==> config.mk <==
export PLATFORM = asap7
export DESIGN_NAME = decode_stage
export DESIGN_NICKNAME = d
export VERILOG_FILES = /design/src/rtl/decode_stage.sv
export SDC_FILE = /design/constraint.sdc
export NUM_CORES = 1
export LEC_CHECK = 0
export ABC_AREA = 1
export BUFFER_PORTS_ARGS = -buffer_cell BUFx2_ASAP7_75t_R
export CAP_MARGIN = 20
export CORE_MARGIN = 2
export CORE_UTILIZATION = 50
export CORNER = BC
export DETAILED_ROUTE_END_ITERATION = 8
export PLACE_DENSITY = 0.79
export SLEW_MARGIN = 0
export SYNTH_ARGS = -nofsm -noshare
export SYNTH_HDL_FRONTEND = slang
export SYNTH_SLANG_ARGS = --single-unit
export TNS_END_PERCENT = 10
==> constraint.sdc <==
# times in ps, capacitances in fF
create_clock -name clk -period 600 [get_ports clk]
set_clock_uncertainty 10 [all_clocks]
set_input_delay 120 -clock clk [delete_from_list [all_inputs] [get_ports clk]]
set_output_delay 120 -clock clk [all_outputs]
set_load 2 [all_outputs]
==> src/rtl/decode_stage.sv <==
// Decode stage: captures one instruction, sequences Rn/Rm/Rd reads through the
// single register-file port, then holds the decoded bundle on a valid/ready output.
module decode_stage #(
  parameter int         DATA_W   = 16,
  parameter logic [2:0] LINK_REG = 3'd7
) (
  input  logic              clk,
  input  logic              reset,
  input  logic              flush,
  input  logic              in_valid,
  output logic              in_ready,
  input  logic [15:0]       instr,
  output logic [2:0]        rf_readnum,
  input  logic [DATA_W-1:0] rf_rdata,
  output logic              out_valid,
  input  logic              out_ready,
  output logic [2:0]        opcode,
  output logic [1:0]        op,
  output logic [2:0]        cond,
  output logic [1:0]        shift,
  output logic [1:0]        alu_op,
  output logic [DATA_W-1:0] sximm5,
  output logic [DATA_W-1:0] sximm8,
  output logic [2:0]        writenum,
  output logic              wr_en,
  output logic [DATA_W-1:0] val_a,
  output logic [DATA_W-1:0] val_b,
  output logic [DATA_W-1:0] val_c
);

  generate
    if (DATA_W < 8) begin : g_width_check
      $error("decode_stage: DATA_W must be >= 8");
    end
  endgenerate

  typedef enum logic [2:0] {IDLE, RD_N, RD_M, RD_D, DONE} state_t;

  state_t      state_reg, state_next;
  logic [15:0] instr_reg;
  logic        need_m_reg, need_d_reg;
  logic        accept;
  logic        dec_need_n, dec_need_m, dec_need_d;
  logic [2:0]  dec_writenum;
  logic        dec_wr_en;

  assign in_ready  = !reset && !flush &&
                     ((state_reg == IDLE) || ((state_reg == DONE) && out_ready));
  assign accept    = in_valid && in_ready;
  assign out_valid = (state_reg == DONE);

  // Operand needs and destination of the incoming word, latched on accept
  always_comb begin
    dec_need_n   = 1'b0;
    dec_need_m   = 1'b0;
    dec_need_d   = 1'b0;
    dec_writenum = 3'd0;
    dec_wr_en    = 1'b0;
    case (instr[15:13])
      3'b110: begin
        dec_need_m = (instr[12:11] == 2'b00);
        if (instr[12:11] == 2'b10) begin
          dec_writenum = instr[10:8];
          dec_wr_en    = 1'b1;
        end else if (instr[12:11] == 2'b00) begin
          dec_writenum = instr[7:5];
          dec_wr_en    = 1'b1;
        end
      end
      3'b101: begin
        dec_need_n   = (instr[12:11] != 2'b11);
        dec_need_m   = 1'b1;
        dec_writenum = instr[7:5];
        dec_wr_en    = (instr[12:11] != 2'b01);
      end
      3'b011: begin
        dec_need_n   = 1'b1;
        dec_writenum = instr[7:5];
        dec_wr_en    = 1'b1;
      end
      3'b100: begin
        dec_need_n = 1'b1;
        dec_need_d = 1'b1;
      end
      3'b010: begin
        dec_need_d = !instr[11];
        if (instr[12]) begin
          dec_writenum = LINK_REG;
          dec_wr_en    = 1'b1;
        end
      end
      default: ;
    endcase
  end

  always_comb begin
    state_next = state_reg;
    case (state_reg)
      RD_N:    state_next = need_m_reg ? RD_M : (need_d_reg ? RD_D : DONE);
      RD_M:    state_next = need_d_reg ? RD_D : DONE;
      RD_D:    state_next = DONE;
      DONE:    if (out_ready) state_next = IDLE;
      default: ;
    endcase
    if (accept) begin
      state_next = dec_need_n ? RD_N : (dec_need_m ? RD_M : (dec_need_d ? RD_D : DONE));
    end
    if (flush) state_next = IDLE;
  end

  always_comb begin
    rf_readnum = 3'd0;
    case (state_reg)
      RD_N:    rf_readnum = instr_reg[10:8];
      RD_M:    rf_readnum = instr_reg[2:0];
      RD_D:    rf_readnum = instr_reg[7:5];
      default: ;
    endcase
  end

  always_ff @(posedge clk) begin
    if (reset) begin
      state_reg  <= IDLE;
      instr_reg  <= '0;
      need_m_reg <= 1'b0;
      need_d_reg <= 1'b0;
      writenum   <= 3'd0;
      wr_en      <= 1'b0;
      val_a      <= '0;
      val_b      <= '0;
      val_c      <= '0;
    end else begin
      state_reg <= state_next;
      if (accept) begin
        instr_reg  <= instr;
        need_m_reg <= dec_need_m;
        need_d_reg <= dec_need_d;
        writenum   <= dec_writenum;
        wr_en      <= dec_wr_en;
        val_a      <= '0;
        val_b      <= '0;
        val_c      <= '0;
      end else if (!flush) begin
        case (state_reg)
          RD_N:    val_a <= rf_rdata;
          RD_M:    val_b <= rf_rdata;
          RD_D:    val_c <= rf_rdata;
          default: ;
        endcase
      end
    end
  end

  // Field outputs are wiring off the captured instruction register
  assign opcode = instr_reg[15:13];
  assign op     = instr_reg[12:11];
  assign cond   = instr_reg[10:8];
  assign shift  = instr_reg[4:3];
  assign alu_op = instr_reg[12:11];
  assign sximm5 = {{(DATA_W-5){instr_reg[4]}}, instr_reg[4:0]};
  assign sximm8 = {{(DATA_W-8){instr_reg[7]}}, instr_reg[7:0]};

endmodule
==> asap7_excerpts/config.mk <==
# Some lines of asap7/config.mk
# A value set with ?= is a default, which the design's own settings replace.
export DONT_USE_CELLS          = *x1p*_ASAP7* *xp*_ASAP7*
export DONT_USE_CELLS          += SDF* ICG*
export IO_PLACER_H             ?= M4
export IO_PLACER_V             ?= M5
export PLACE_DENSITY ?= 0.60
export MIN_ROUTING_LAYER       ?= M2
export MIN_CLK_ROUTING_LAYER   ?= M4
export MAX_ROUTING_LAYER       ?= M7
==> asap7_excerpts/tech.lef <==
# Some lines of asap7/lef/asap7_tech_1x_201209.lef
LAYER M1
  TYPE ROUTING ;
  DIRECTION VERTICAL ;
  PITCH 0.036 ;
  WIDTH 0.018 ;
END M1
LAYER M2
  TYPE ROUTING ;
  DIRECTION HORIZONTAL ;
  WIDTH 0.018 ;
  PITCH 0.045 0.036 ;
END M2
LAYER M3
  TYPE ROUTING ;
  DIRECTION VERTICAL ;
  PITCH 0.036 ;
  WIDTH 0.018 ;
END M3
LAYER M4
  TYPE ROUTING ;
  DIRECTION HORIZONTAL ;
  PITCH 0.048 ;
  WIDTH 0.024 ;
END M4
LAYER M5
  TYPE ROUTING ;
  DIRECTION VERTICAL ;
  PITCH 0.048 ;
  WIDTH 0.024 ;
END M5
LAYER M6
  TYPE ROUTING ;
  DIRECTION HORIZONTAL ;
  PITCH 0.064 ;
  WIDTH 0.032 ;
END M6
LAYER M7
  TYPE ROUTING ;
  DIRECTION VERTICAL ;
  PITCH 0.064 ;
  WIDTH 0.032 ;
  TYPE ROUTING ;
  DIRECTION VERTICAL ;
END M7
# Some lines of asap7/lef/asap7sc7p5t_28_R_1x_220121a.lef
SITE asap7sc7p5t
  CLASS CORE ;
  SIZE 0.054 BY 0.270 ;
END asap7sc7p5t
==> asap7_excerpts/setRC.tcl <==
# Some lines of asap7/setRC.tcl
# Resistance in kohm and capacitance in fF, per um of wire. Final timing uses extracted values instead.
set_layer_rc -layer M2 -resistance 4.62311E-02 -capacitance 1.84542E-01
set_layer_rc -layer M3 -resistance 3.63251E-02 -capacitance 1.53955E-01
set_layer_rc -layer M4 -resistance 2.03083E-02 -capacitance 1.89434E-01
set_layer_rc -layer M5 -resistance 1.93005E-02 -capacitance 1.71593E-01
set_layer_rc -layer M6 -resistance 1.18619E-02 -capacitance 1.76146E-01
set_layer_rc -layer M7 -resistance 1.25311E-02 -capacitance 1.47030E-01
set_wire_rc -signal -resistance 3.23151E-02 -capacitance 1.73323E-01
set_wire_rc -clock -resistance 5.13971E-02 -capacitance 1.44549E-01
==> asap7_excerpts/cells.lib <==
/* Parts of the Liberty data used for synthesis and timing (excerpt, values as in the source). It
   holds, for a selection of cell families, the type with the most instances after synthesis of run
   1. It also covers part of the worst setup path after layout of run 1. Delay tables are given for
   some arcs of that path, cut to the rows and columns near its slews and loads. The other tables
   are samples, cut to their first index points. Units and nominal conditions, the same in each
   file, are given once. Other cells, attributes and tables are omitted. */
/* asap7/lib/NLDM/asap7sc7p5t_AO_RVT_FF_nldm_211120.lib.gz */
library (asap7sc7p5t_AO_RVT_FF_nldm_211120) {
  delay_model : table_lookup;
  capacitive_load_unit (1,ff);
  leakage_power_unit : "1pW";
  time_unit : "1ps";
  voltage_unit : "1V";
  nom_temperature : 0;
  nom_voltage : 0.77;
  operating_conditions (PVT_0P77V_0C) {
    process : 1;
    temperature : 0;
    voltage : 0.77;
  }
  cell (AO21x1_ASAP7_75t_R) {
    area : 0.08748;
    leakage_power () {
      value : 82.0151;
    }
    pin (Y) {
      direction : output;
      function : "(A1 * A2) + (B)";
    }
    pin (A1) {
      direction : input;
      capacitance : 0.620008;
    }
    pin (A2) {
      direction : input;
      capacitance : 0.634173;
    }
    pin (B) {
      direction : input;
      capacitance : 0.634463;
    }
  }
}
/* asap7/lib/NLDM/asap7sc7p5t_INVBUF_RVT_FF_nldm_220122.lib.gz */
library (asap7sc7p5t_INVBUF_RVT_FF_nldm_211120) {
  lu_table_template (delay_template_7x7_x1) {
    variable_1 : input_net_transition;
    variable_2 : total_output_net_capacitance;
  }
  cell (BUFx2_ASAP7_75t_R) {
    area : 0.0729;
    pin (Y) {
      direction : output;
      function : "A";
      timing () {
        related_pin : "A";
        timing_sense : positive_unate;
        timing_type : combinational;
        cell_rise (delay_template_7x7_x1) {
          index_1 ("5, 10");
          index_2 ("11.52, 23.04");
          values ( \
            "27.0069, 42.2618", \
            "28.5441, 43.7948" \
          );
        }
        cell_fall (delay_template_7x7_x1) {
          index_1 ("5, 10, 20");
          index_2 ("1.44, 2.88, 5.76");
          values ( \
            "13.3951, 15.6055, 19.421", \
            "15.033, 17.2451, 21.0313", \
            "18.1586, 20.3794, 24.1683" \
          );
        }
      }
    }
    pin (A) {
      direction : input;
      capacitance : 0.577042;
    }
  }
  cell (INVx1_ASAP7_75t_R) {
    area : 0.04374;
    leakage_power () {
      value : 32.6162;
    }
    pin (Y) {
      direction : output;
      function : "!A";
      timing () {
        related_pin : "A";
        timing_sense : negative_unate;
        timing_type : combinational;
        cell_fall (delay_template_7x7_x1) {
          index_1 ("20, 40");
          index_2 ("0.72, 1.44, 2.88");
          values ( \
            "7.4414, 10.1602, 14.3589", \
            "9.35102, 13.0167, 18.6943" \
          );
        }
      }
    }
    pin (A) {
      direction : input;
      capacitance : 0.683716;
    }
  }
}
/* asap7/lib/NLDM/asap7sc7p5t_SIMPLE_RVT_FF_nldm_211120.lib.gz */
library (asap7sc7p5t_SIMPLE_RVT_FF_nldm_250407) {
  lu_table_template (delay_template_7x7) {
    variable_1 : input_net_transition;
    variable_2 : total_output_net_capacitance;
  }
  power_lut_template (power_template_7x7) {
    variable_1 : input_transition_time;
    variable_2 : total_output_net_capacitance;
  }
  cell (NAND2x2_ASAP7_75t_R) {
    area : 0.1458;
    pin (Y) {
      direction : output;
      function : "(!A) + (!B)";
      timing () {
        related_pin : "A";
        timing_sense : negative_unate;
        timing_type : combinational;
        cell_rise (delay_template_7x7) {
          index_1 ("20, 40, 80");
          index_2 ("1.44, 2.88, 5.76");
          values ( \
            "12.2252, 14.6549, 18.7669", \
            "16.3774, 19.5022, 24.8643", \
            "22.4811, 26.5498, 33.5988" \
          );
        }
      }
    }
    pin (A) {
      direction : input;
      capacitance : 2.09909;
    }
    pin (B) {
      direction : input;
      capacitance : 2.22176;
    }
  }
  cell (NOR2x1_ASAP7_75t_R) {
    area : 0.08748;
    cell_leakage_power : 45.8729;
    leakage_power () {
      value : 45.8729;
    }
    pin (Y) {
      direction : output;
      function : "(!A * !B)";
      internal_power () {
        related_pin : "B";
        rise_power (power_template_7x7) {
          index_1 ("5, 10");
          index_2 ("0.72, 1.44, 2.88");
          values ( \
            "0.582777, 0.596245, 0.607077", \
            "0.567803, 0.578972, 0.593691" \
          );
        }
      }
    }
    pin (A) {
      direction : input;
      capacitance : 1.08944;
    }
    pin (B) {
      direction : input;
      capacitance : 1.10419;
    }
  }
  cell (NOR2x2_ASAP7_75t_R) {
    area : 0.1458;
    pin (Y) {
      direction : output;
      function : "(!A * !B)";
      timing () {
        related_pin : "B";
        timing_sense : negative_unate;
        timing_type : combinational;
        cell_fall (delay_template_7x7) {
          index_1 ("40, 80");
          index_2 ("2.88, 5.76, 11.52");
          values ( \
            "14.6501, 20.1329, 28.7236", \
            "18.793, 26.023, 37.358" \
          );
        }
      }
    }
    pin (A) {
      direction : input;
      capacitance : 2.10831;
    }
    pin (B) {
      direction : input;
      capacitance : 2.22658;
    }
  }
}
/* asap7/lib/NLDM/asap7sc7p5t_SEQ_RVT_FF_nldm_220123.lib */
library (asap7sc7p5t_SEQ_RVT_FF_nldm_220123) {
  power_lut_template (passive_power_template_7x1) {
    variable_1 : input_transition_time;
  }
  cell (DFFHQNx1_ASAP7_75t_R) {
    area : 0.2916;
    leakage_power () {
      value : 150.698;
    }
    pin (QN) {
      direction : output;
      function : "IQN";
    }
    pin (CLK) {
      direction : input;
      capacitance : 0.52201;
      internal_power () {
        when : "(!D * !QN)";
        fall_power (passive_power_template_7x1) {
          index_1 ("5, 10");
          values ( \
            "0.729938, 0.724046" \
          );
        }
      }
    }
    pin (D) {
      direction : input;
      capacitance : 0.62135;
    }
    ff (IQN,IQNN) {
      clocked_on : "CLK";
      next_state : "!D";
    }
  }
}
# Cells and area after synthesis of run 1, for the excerpt's cell types
# synth_cell_usage
cell_type,count,total_area_um2
INVx1,114,4.986
DFFHQNx1,73,21.287
NOR2x1,64,5.599
AO21x1,56,4.899
BUFx2,38,2.770
NAND2x2,4,0.583
NOR2x2,4,0.583
types not in the excerpt (14),161,17.161
total,514,57.868

# Worst setup path after layout of run 1, arc by arc
# Extracted parasitics: loads include the wires, and delays are computed at the effective capacitance, not at the whole load.
# layout_path_start
kind,input -> output
input_arrival_ps,120.0
# layout_path_arcs
cell_type,arc,edge_in_out,input_wire_delay_ps,input_transition_ps,fanout,load_fF,cell_delay_ps,t_out_ps
BUFx2,A to Y,rise to rise,0.1,0.3,24,22.08,35.7,155.8
NOR2x2,B to Y,rise to fall,2.1,75.3,5,8.09,29.4,187.3
NAND2x2,A to Y,fall to rise,0.8,38.6,2,3.05,19.4,207.5
INVx1,A to Y,rise to fall,0.2,21.2,1,0.97,8.5,216.1
BUFx2,A to Y,fall to fall,0.1,10.1,1,2.28,16.2,232.4
# layout_path_end
t_arrival_ps,232.7
t_required_ps,470.0
slack_ps,237.3

==> results of run 1 <==
-- stage by stage --
stage,hold WS (ps),total power (W),setup WS (ps)
2_1_floorplan,34.0,0.000261,291
3_3_place_gp,35.1,0.000275,202
5_1_grt,37.2,0.000461,229
6_report,35.5,0.000450,237
3_5_place_dp,35.3,0.000276,199
4_1_cts,35.7,0.000452,236
-- cell type report --
cell class | count | area [sq um]
Timing Repair Buffer | 137 | 9.99
Clock inverter | 1 | 0.0729
Tap cell | 78 | 2.27
Clock buffer | 14 | 2.49
Sequential cell | 73 | 21.3
Multi-Input combinational cell | 274 | 27.3
Inverter | 116 | 5.10
Fill cell | 623 | 44.0
-- worst paths after layout --
path                  endpoint  cells after the start         start  slack, ps
setup reg to reg      val_c[1]                      6  state_reg[0]        304
setup / recovery      in_ready                      5         reset        237
hold / removal    instr_reg[0]                      2  instr_reg[0]         35
hold reg to reg   instr_reg[0]                      2  instr_reg[0]         35
-- Yosys cell counts, drive strengths merged --
cell type and instances:
AND2 49, AND3 11, AO21 56, AO221 3, AOI21 32, BUF 51, DFFHQN 73, INV 116
NAND2 28, NAND3 2, NOR2 68, OA21 16, OAI21 8, OR4 1
-- power groups by stage --
| stage | clock, W | combinational (W) | sequential, W |
|---|---|---|---|
| 2_1_floorplan | 0 | 0.0000595 | 0.000202 |
| 3_3_place_gp | 0 | 0.0000733 | 0.000202 |
| 3_5_place_dp | 0 | 0.0000740 | 0.000202 |
| 4_1_cts | 0.000182 | 0.0000743 | 0.000195 |
| 5_1_grt | 0.000188 | 0.0000773 | 0.000195 |
| 6_report | 0.000182 | 0.0000734 | 0.000195 |
-- metal layers --
layer / vias to the layer above / global-route usage [%]
M1: 1707 / -
M2: 2059 / 13.2
M3: 246 / 14.0
M4: 97 / 3.76
M5: 0 / 3.40
M6: 0 / 0
M7: - / 0
-- critical path, cell delays in order --
cell and delay, ps:
BUFx2 36, NOR2x2 29, NAND2x2 19, INVx1 8, BUFx2 16
-- logic make-up (layout without fill, tap and decap cells) --
logic type             after synthesis  after routing  synth area share [%]
AO/OA/AOI/OAI                      115            115                  20.1
AND/OR/NAND/NOR                    159            159                  27.1
flip-flops                          73             73                  36.8
buffers and inverters              167            268                  16.0
==> metrics.md, run 1 <==
| Metric | Value |
|---|---|
| RSZ-0062 raised after global routing | no |
| Port buffer count | about 140 |
| Clock buffer depth | 2 |
| Sw Share | between 20% and 30% |
| Psw | approximately 0.00012 W |
| Cell taking the most area after synthesis | DFFHQNx1 |
| Fin crit period | between 300 and 400 ps |
| Clk pwr share | about two fifths |
| Clk root buf | BUFx4 |
| Share of layout cells above drive strength 1 | approximately 37% |
| Post-CTS setup buffers | 0 |
| Crit. End Element | primary output |
| Die height | roughly 15 um |
| CTS Hold Bufs | 0 |
| Critical path startpoint category | input pin |
| GRT overflow | 0 |
| Area after DPL | ~66 sq um |
| Hold Fails Final Rpt | 0 |
| Vias per cell | roughly 5.9 |
| Power share of the combinational group | approximately 16% |
| DIE AREA | between 200 and 250 sq um |
| Post-synthesis register bit count | 73 |
| Post-route ant nets | 0 |
| Syn nets | between 500 and 600 |
| Register area share after synthesis | approximately 37% |
| Drt wl/cell | about 1.8 um |
| M2 WL | between 400 and 500 um |
| DRC | 0 |
| Initial Util | 51.4% |
| Headroom to the max-slew limit | about a third |
| # diodes | 0 |
| Most common cell after layout, fill and taps aside | BUFx2 |
| Final core area utilization | about 61% |
| Mapped cell area | 57.9 sq um |
| # rows | 39 |
| DRT Pass-1 Iters | 4 |
| Setup Crit Path Kind | input pin to primary output |
| Clock tree from TritonCTS | built |
| Lkg Pwr | between 40 and 50 nW |
| Detailed placement HPWL | 1.01 mm |
| M4 wire length | 139 um |
| Max Cap Viol | 0 |
| Highest Signal Layer | M5 |
| Clk slew on worst S/H paths | approximately 17 ps |
| Pint | ~0.00033 W |
| Total negative slack | 0 ps |
| Post-route cell area | between 60 and 70 sq um |
| Die X | about 15 um |
| Worst EP arrival | 233 ps |
| GRT Total Usage | ~7% |
| CTS Buf Count | 9 |
| Cells after DPL | 678 |
| Required @ worst endpoint | roughly 470 ps |
| Commonest non-fill, non-tap cells in the layout | 137 x BUFx2, 114 x INVx1, 73 x DFFHQNx1 |
| Tcrit/Tclk final | about three fifths |
| DR vias | 4109 |
| Nets | 648 |
| Hold Path Class | flip-flop to flip-flop |
| Area Growth Syn to Fin | 18.5% |
| # clock sinks | 73 |
| Measured slew at the worst slew-check pin | 211 ps |
| Share of the synthesized area in the top cell type | 36.8% |
| Fmax | ~2.8 GHz |
| Vias in the first global route | about 4000 |
| Fin. max-slew vios | 0 |
| Top-Level Pins | 138 |
| Share of power burned in registers | between 40% and 50% |
| Number of gates resized after CTS | 0 |
| Aggregate routed wire length | roughly 1.3 mm |
| Syn avg cell area | around 0.11 sq um |
| Largest net degree at the start of global routing | 49 |
| Setup violators final | 0 |
| Ys Warns | 1 |
| Outcome | completed |
| Core Area | around 110 sq um |
| Critical-path maximum fanout | 24 |
| Htree depth | 3 |
| M3 wire len | slightly below 600 um |
| Top area cells in the synthesized netlist | DFFHQNx1 37%, NOR2x1 9.7%, INVx1 8.6% |
| Non-Filler Instances | 693 |
| Syn Inst Count | roughly 500 |
| Peak supply drop | a little under 0.003 V |
| Worst-skew pair later-pin latency | about 46 ps |
| First DRT Iteration DRCs | 78 |
| PwrDens | about 6600 nW/um^2 |
| First-pass GRT wire length | 1.95 mm |
| Routability Congestion | 0.545 |
| Library cells used by synthesis | 21 |
No activity file was read; power rests on OpenSTA's default activity.
==> run 2, diff against run 1 <==
--- a/config.mk
+++ b/config.mk
@@ -9,10 +9,10 @@
 export BUFFER_PORTS_ARGS = -buffer_cell BUFx2_ASAP7_75t_R
 export CAP_MARGIN = 20
 export CORE_MARGIN = 2
-export CORE_UTILIZATION = 50
+export CORE_UTILIZATION = 48
 export CORNER = BC
 export DETAILED_ROUTE_END_ITERATION = 8
-export PLACE_DENSITY = 0.79
+export PLACE_DENSITY = 0.8
 export SLEW_MARGIN = 0
 export SYNTH_ARGS = -nofsm -noshare
 export SYNTH_HDL_FRONTEND = slang
==> constraint.sdc (replaced) <==
# times in ps, capacitances in fF
create_clock -name clk -period 310 [get_ports clk]
set_clock_uncertainty 10 [all_clocks]
set_input_delay 62 -clock clk [delete_from_list [all_inputs] [get_ports clk]]
set_output_delay 62 -clock clk [all_outputs]
set_load 2 [all_outputs]
==> run 2 against run 1 <==
Effect of this change:
- non-clock buffer count up 6
- combinational power up 96%
- register-to-register slack got worse by 230 ps
- design area grew 0.72%
- global-route usage is essentially flat
- largest cell class unchanged
- via count increased by 3.4%
- worst setup slack got worse by 210 ps
- core utilization shrank 2.3 points
- final cell count rose by 1.3%
- critical endpoint is now rf_readnum[2]
- clock-buffer cell count is 3 lower
==> metrics.md, run 2 (same netlist as run 1, synthesis figures left out) <==
| Metric | Value |
|---|---|
| Delay-heaviest family, CP | flip-flops |
| Lkg Pwr | roughly 45 nW |
| Vias per cell | just over 6 |
| Setup Crit Path Kind | flip-flop to primary output |
| Worst hold path cell count | 3 |
| DRT Pass-1 Iters | 3 |
| Critical path startpoint category | flip-flop |
| Reg2Reg Setup Slack | 74 ps |
| Hold Path Class | input pin to flip-flop |
| Drt wl/cell | ~1.9 um |
| Fin. max-slew vios | 0 |
| Post-route ant nets | 0 |
| CTS Hold Bufs | 0 |
| CP max stage delay | 55 ps |
| First DRT Iteration DRCs | approximately 70 |
| Total negative slack | 0 ps |
| Crit. End Element | primary output |
| Nets | between 600 and 700 |
| Pre-CTS setup slack | around 76 ps |
| Hold path endpoint | instr_reg[4] |
| WP buf/inv | 2 |
| Clk slew on worst S/H paths | 19 ps |
| Port buffer count | around 140 |
| Hold Fails Final Rpt | 0 |
| Die height | about 15 um |
| # diodes | 0 |
| Number of gates resized after CTS | 0 |
| Worst setup margin | 24.2 ps |
| DR vias | between 4000 and 5000 |
| # clock sinks | 73 |
| Aggregate routed wire length | 1.31 mm |
| Core Area | 118 sq um |
| Clock buffer depth | 2 |
| Worst-skew pair later-pin latency | approximately 47 ps |
| M4 wire length | 122 um |
| Top-Level Pins | about 140 |
| Clk root buf | BUFx4 |
| Max Cap Viol | 0 |
| Share of layout cells above drive strength 1 | 37.6% |
| Required @ worst endpoint | roughly 240 ps |
| Fin crit period | 286 ps |
| GRT Total Usage | between 7 and 8% |
| Htree depth | 3 |
| GRT overflow | 0 |
| Setup violators final | 0 |
| Critical path depth in cells | 5 |
| Final core area utilization | roughly 59% |
| Commonest non-fill, non-tap cells in the layout | 137 x BUFx2, 114 x INVx1, 73 x DFFHQNx1 |
| Worst R2R Path Depth | 7 |
| RSZ-0062 raised after global routing | no |
| Worst EP arrival | 214 ps |
| Most common cell after layout, fill and taps aside | BUFx2 |
| DRC | 0 |
| First-pass GRT wire length | about 2.1 mm |
| Measured slew at the worst slew-check pin | 112 ps |
| Vias in the first global route | ~4000 |
| Routability Congestion | around 0.55 |
| Post-CTS setup buffers | 0 |
| Fmax | 3.50 GHz |
| M2 WL | about 440 um |
| DIE AREA | 224 sq um |
| Die X | 15.0 um |
| HP Start | instr[4] |
| Worst r2r src | state_reg[0] |
| Crit-path slowest cell | DFFHQNx1 |
| # rows | 40 |
| Tcrit/Tclk final | slightly above 90% |
| M3 wire len | around 660 um |
| Detailed placement HPWL | 1.05 mm |
| Initial Util | between 40% and 50% |
| Largest net degree at the start of global routing | 35 |
| PwrDens | ~12000 nW/um^2 |
| Clock tree from TritonCTS | built |
| Area Growth Syn to Fin | 19.3% |
| Headroom to the max-slew limit | roughly two thirds |
| Peak supply drop | 0.00504 V |
| CP Cell Sequence | INVx1 -> NOR2x1 -> AND3x1 -> AO221x1 -> BUFx2 |
| Reg-to-reg endpoint | val_c[1] |
| Outcome | completed |
| Critical-path maximum fanout | 5 |
| CTS Buf Count | 9 |
run 2: cell types whose count changed in the layout (fill, tap and decap cells not counted), sizes merged:
cell     change
CKINVDC      +1
INV          +3
BUF          +3
run 2: worst max path at each step:
stage                       startpoint            end  slack, ps
final                     state_reg[2]  rf_readnum[2]         24
after floorplan                  reset       val_b[0]        101
after global routing      state_reg[2]  rf_readnum[2]         16
after CTS                 state_reg[2]  rf_readnum[2]         24
after detailed placement     out_ready       val_c[0]         76
after global placement       out_ready      val_b[11]         77
run 2: report_power, final:
group / leakage (nW) / internal (W) / switching (W) / total [W]
clock: 1.77 / 0.000147 / 0.000147 / 0.000294
sequential: 12.0 / 0.000370 / 0.00000751 / 0.000377
combinational: 31.1 / 0.0000554 / 0.0000890 / 0.000144
run 2: area by class of cell:
type	count	area, sq um
clock buffers	11	1.59
clock inverters	5	0.714
fillers	611	48.8
inverters	116	5.10
multi-input cells	274	27.3
flip-flops and latches	73	21.3
well taps	80	2.33
repair buffers	143	10.7
run 2: worst reg2reg max path: cells and delay by family, from the launching register on:
family / cells / stage delay, ps
DFF: 1 / 57
buffers and inverters: 1 / 30
and+or+nand+nor: 6 / 132
run 2: routing by layer:
metal  global-route usage, %  part of all wire, %  vias to the layer above
M2                      13.0                   34                     2160
M7                         0                    0                        -
M5                      3.01                  6.4                        0
M1                         -                    -                     1720
M3                      14.9                   50                      259
M6                         0                    0                        0
M4                      3.41                  9.3                      111
run 2: metrics by stage:
step | hold WS [ps] | instances | power [W] | area [sq um]
detailed placement | 35.2 | 686 | 0.000536 | 66.7
finish | 15.1 | 702 | 0.000815 | 69.1
CTS | 13.8 | 702 | 0.000820 | 69.1
global placement | 35.1 | 686 | 0.000535 | 66.7
global route | 13.2 | 702 | 0.000835 | 69.1
floorplan | 34.0 | 514 | 0.000506 | 57.9
==> run 3, diff against run 2 <==
--- a/config.mk
+++ b/config.mk
@@ -9,10 +9,10 @@
 export BUFFER_PORTS_ARGS = -buffer_cell BUFx2_ASAP7_75t_R
 export CAP_MARGIN = 20
 export CORE_MARGIN = 2
-export CORE_UTILIZATION = 48
+export CORE_UTILIZATION = 45
 export CORNER = BC
 export DETAILED_ROUTE_END_ITERATION = 8
-export PLACE_DENSITY = 0.8
+export PLACE_DENSITY = 0.76
 export SLEW_MARGIN = 0
 export SYNTH_ARGS = -nofsm -noshare
 export SYNTH_HDL_FRONTEND = slang
==> run 3 against run 2 <==
Effect of this change:
- core utilization shrank 3.3 points
- design area barely moved
- sequential share of layout area about the same
- power is 4.7% higher
- global-route usage is 0.27 points lower
- largest cell class unchanged
- worst setup slack worse by 0.13 ps
- via count decreased by 1.1%
- combinational power about the same
- first-iteration DRC count grew 25%
- wire length down 0.38%
==> metrics.md, run 3 (same netlist as run 1, synthesis figures left out) <==
| Metric | Value |
|---|---|
| DR vias | 4205 |
| Fill count | between 700 and 800 |
| Htree depth | 3 |
| Routability Congestion | between 0.5 and 0.6 |
| Number of gates resized after CTS | 0 |
| Fmax | 3.50 GHz |
| Setup violators final | 0 |
| RSZ-0062 raised after global routing | no |
| Setup Crit Path Kind | flip-flop to primary output |
| CTS Buf Count | 9 |
| Hold Path Class | input pin to flip-flop |
| Measured slew at the worst slew-check pin | 114 ps |
| Post-CTS setup buffers | 0 |
| Drt wl/cell | 1.85 um |
| Clk root buf | BUFx4 |
| Critical path startpoint category | flip-flop |
| Worst EP arrival | roughly 210 ps |
| Outcome | completed |
| Tcrit/Tclk final | around 92% |
| # diodes | 0 |
| Footprint of the multi-input gates | ~27 sq um |
| Die height | between 15 and 20 um |
| Worst setup margin | 24.0 ps |
| DRT Pass-1 Iters | 3 |
| Worst-skew pair later-pin latency | approximately 47 ps |
| Clock tree from TritonCTS | built |
| Non-Filler Instances | around 700 |
| Lkg Pwr | around 45 nW |
| Top-Level Pins | between 100 and 150 |
| Port buffer count | between 100 and 150 |
| DIE AREA | between 200 and 250 sq um |
| Final core area utilization | between 50% and 60% |
| Vias in the first global route | 4011 |
| Clk slew on worst S/H paths | approximately 18 ps |
| Fin. max-slew vios | 0 |
| Nets | 654 |
| Pre-CTS setup slack | 66.3 ps |
| Cells after DPL | approximately 700 |
| CTS Hold Bufs | 0 |
| First-pass GRT wire length | between 2 and 2.5 mm |
| Initial Util | between 40% and 50% |
| Sequential Area | between 20 and 25 sq um |
| Area Growth Syn to Fin | 19.4% |
| Most common cell after layout, fill and taps aside | BUFx2 |
| Vias per cell | between 5 and 6 |
| Total negative slack | 0 ps |
| Crit. End Element | primary output |
| Max Cap Viol | 0 |
| Critical-path maximum fanout | 5 |
| Post-route ant nets | 0 |
| PwrDens | about 12000 nW/um^2 |
| GRT Total Usage | 6.77% |
| # rows | 41 |
| Clock buffer depth | 2 |
| Commonest non-fill, non-tap cells in the layout | 137 x BUFx2, 114 x INVx1, 73 x DFFHQNx1 |
| Largest net degree at the start of global routing | 33 |
| Core Area | between 100 and 150 sq um |
| Fin crit period | approximately 290 ps |
| Peak supply drop | 0.00735 V |
| Hold Fails Final Rpt | 0 |
| Detailed placement HPWL | 1.03 mm |
| Headroom to the max-slew limit | between 60% and 70% |
| Share of layout cells above drive strength 1 | 37.6% |
| Required @ worst endpoint | between 200 and 250 ps |
| First DRT Iteration DRCs | between 80 and 90 |
| Aggregate routed wire length | ~1.3 mm |
| GRT overflow | 0 |
| Total power | 0.000854 W |
| Die X | 15.3 um |
| DRC | 0 |
| # clock sinks | 73 |
-- run 3: metrics by stage --
step                      hold slack [ps]  cell area (sq um)
after floorplan                      34.0               57.9
after global placement               35.2               66.7
after detailed placement             35.2               66.7
after CTS                            13.7               69.1
after global routing                 12.3               69.1
final                                15.2               69.1
-- run 3: worst paths after layout --
path	to	depth (start not counted)	slack, ps	start
max reg2reg	val_c[3]	7	78	state_reg[0]
max	rf_readnum[2]	5	24	state_reg[2]
min reg2reg	instr_reg[15]	2	36	instr_reg[15]
min	instr_reg[1]	3	15	instr[1]
-- run 3: power breakdown --
group | internal, W | switching, W | total [W]
Combinational | 0.0000553 | 0.0000886 | 0.000144
Sequential | 0.000370 | 0.00000754 | 0.000378
Clock | 0.000191 | 0.000141 | 0.000332
-- run 3: cell type report --
| type | instances | area share [%] |
|---|---|---|
| well taps | 82 | 3.46 |
| clock buffers | 13 | 3.10 |
| multi-input cells | 274 | 39.6 |
| inverters | 116 | 7.38 |
| clock inverters | 3 | 0.401 |
| repair buffers | 143 | 15.3 |
| flip-flops and latches | 73 | 30.8 |
-- run 3: worst max-delay path: stages, from the launching register on --
cell	delay [ps]
DFFHQNx1	55
INVx1	28
NOR2x1	26
AND3x1	18
AO221x1	21
BUFx2	16
-- run 3: metal layers --
metal,global-route usage [%],wire length [um],vias up
M1,-,-,1720
M2,13.0,450,2142
M3,13.9,636,241
M4,3.03,123,102
M5,3.15,91,0
M6,0,0,0
M7,0,0,-
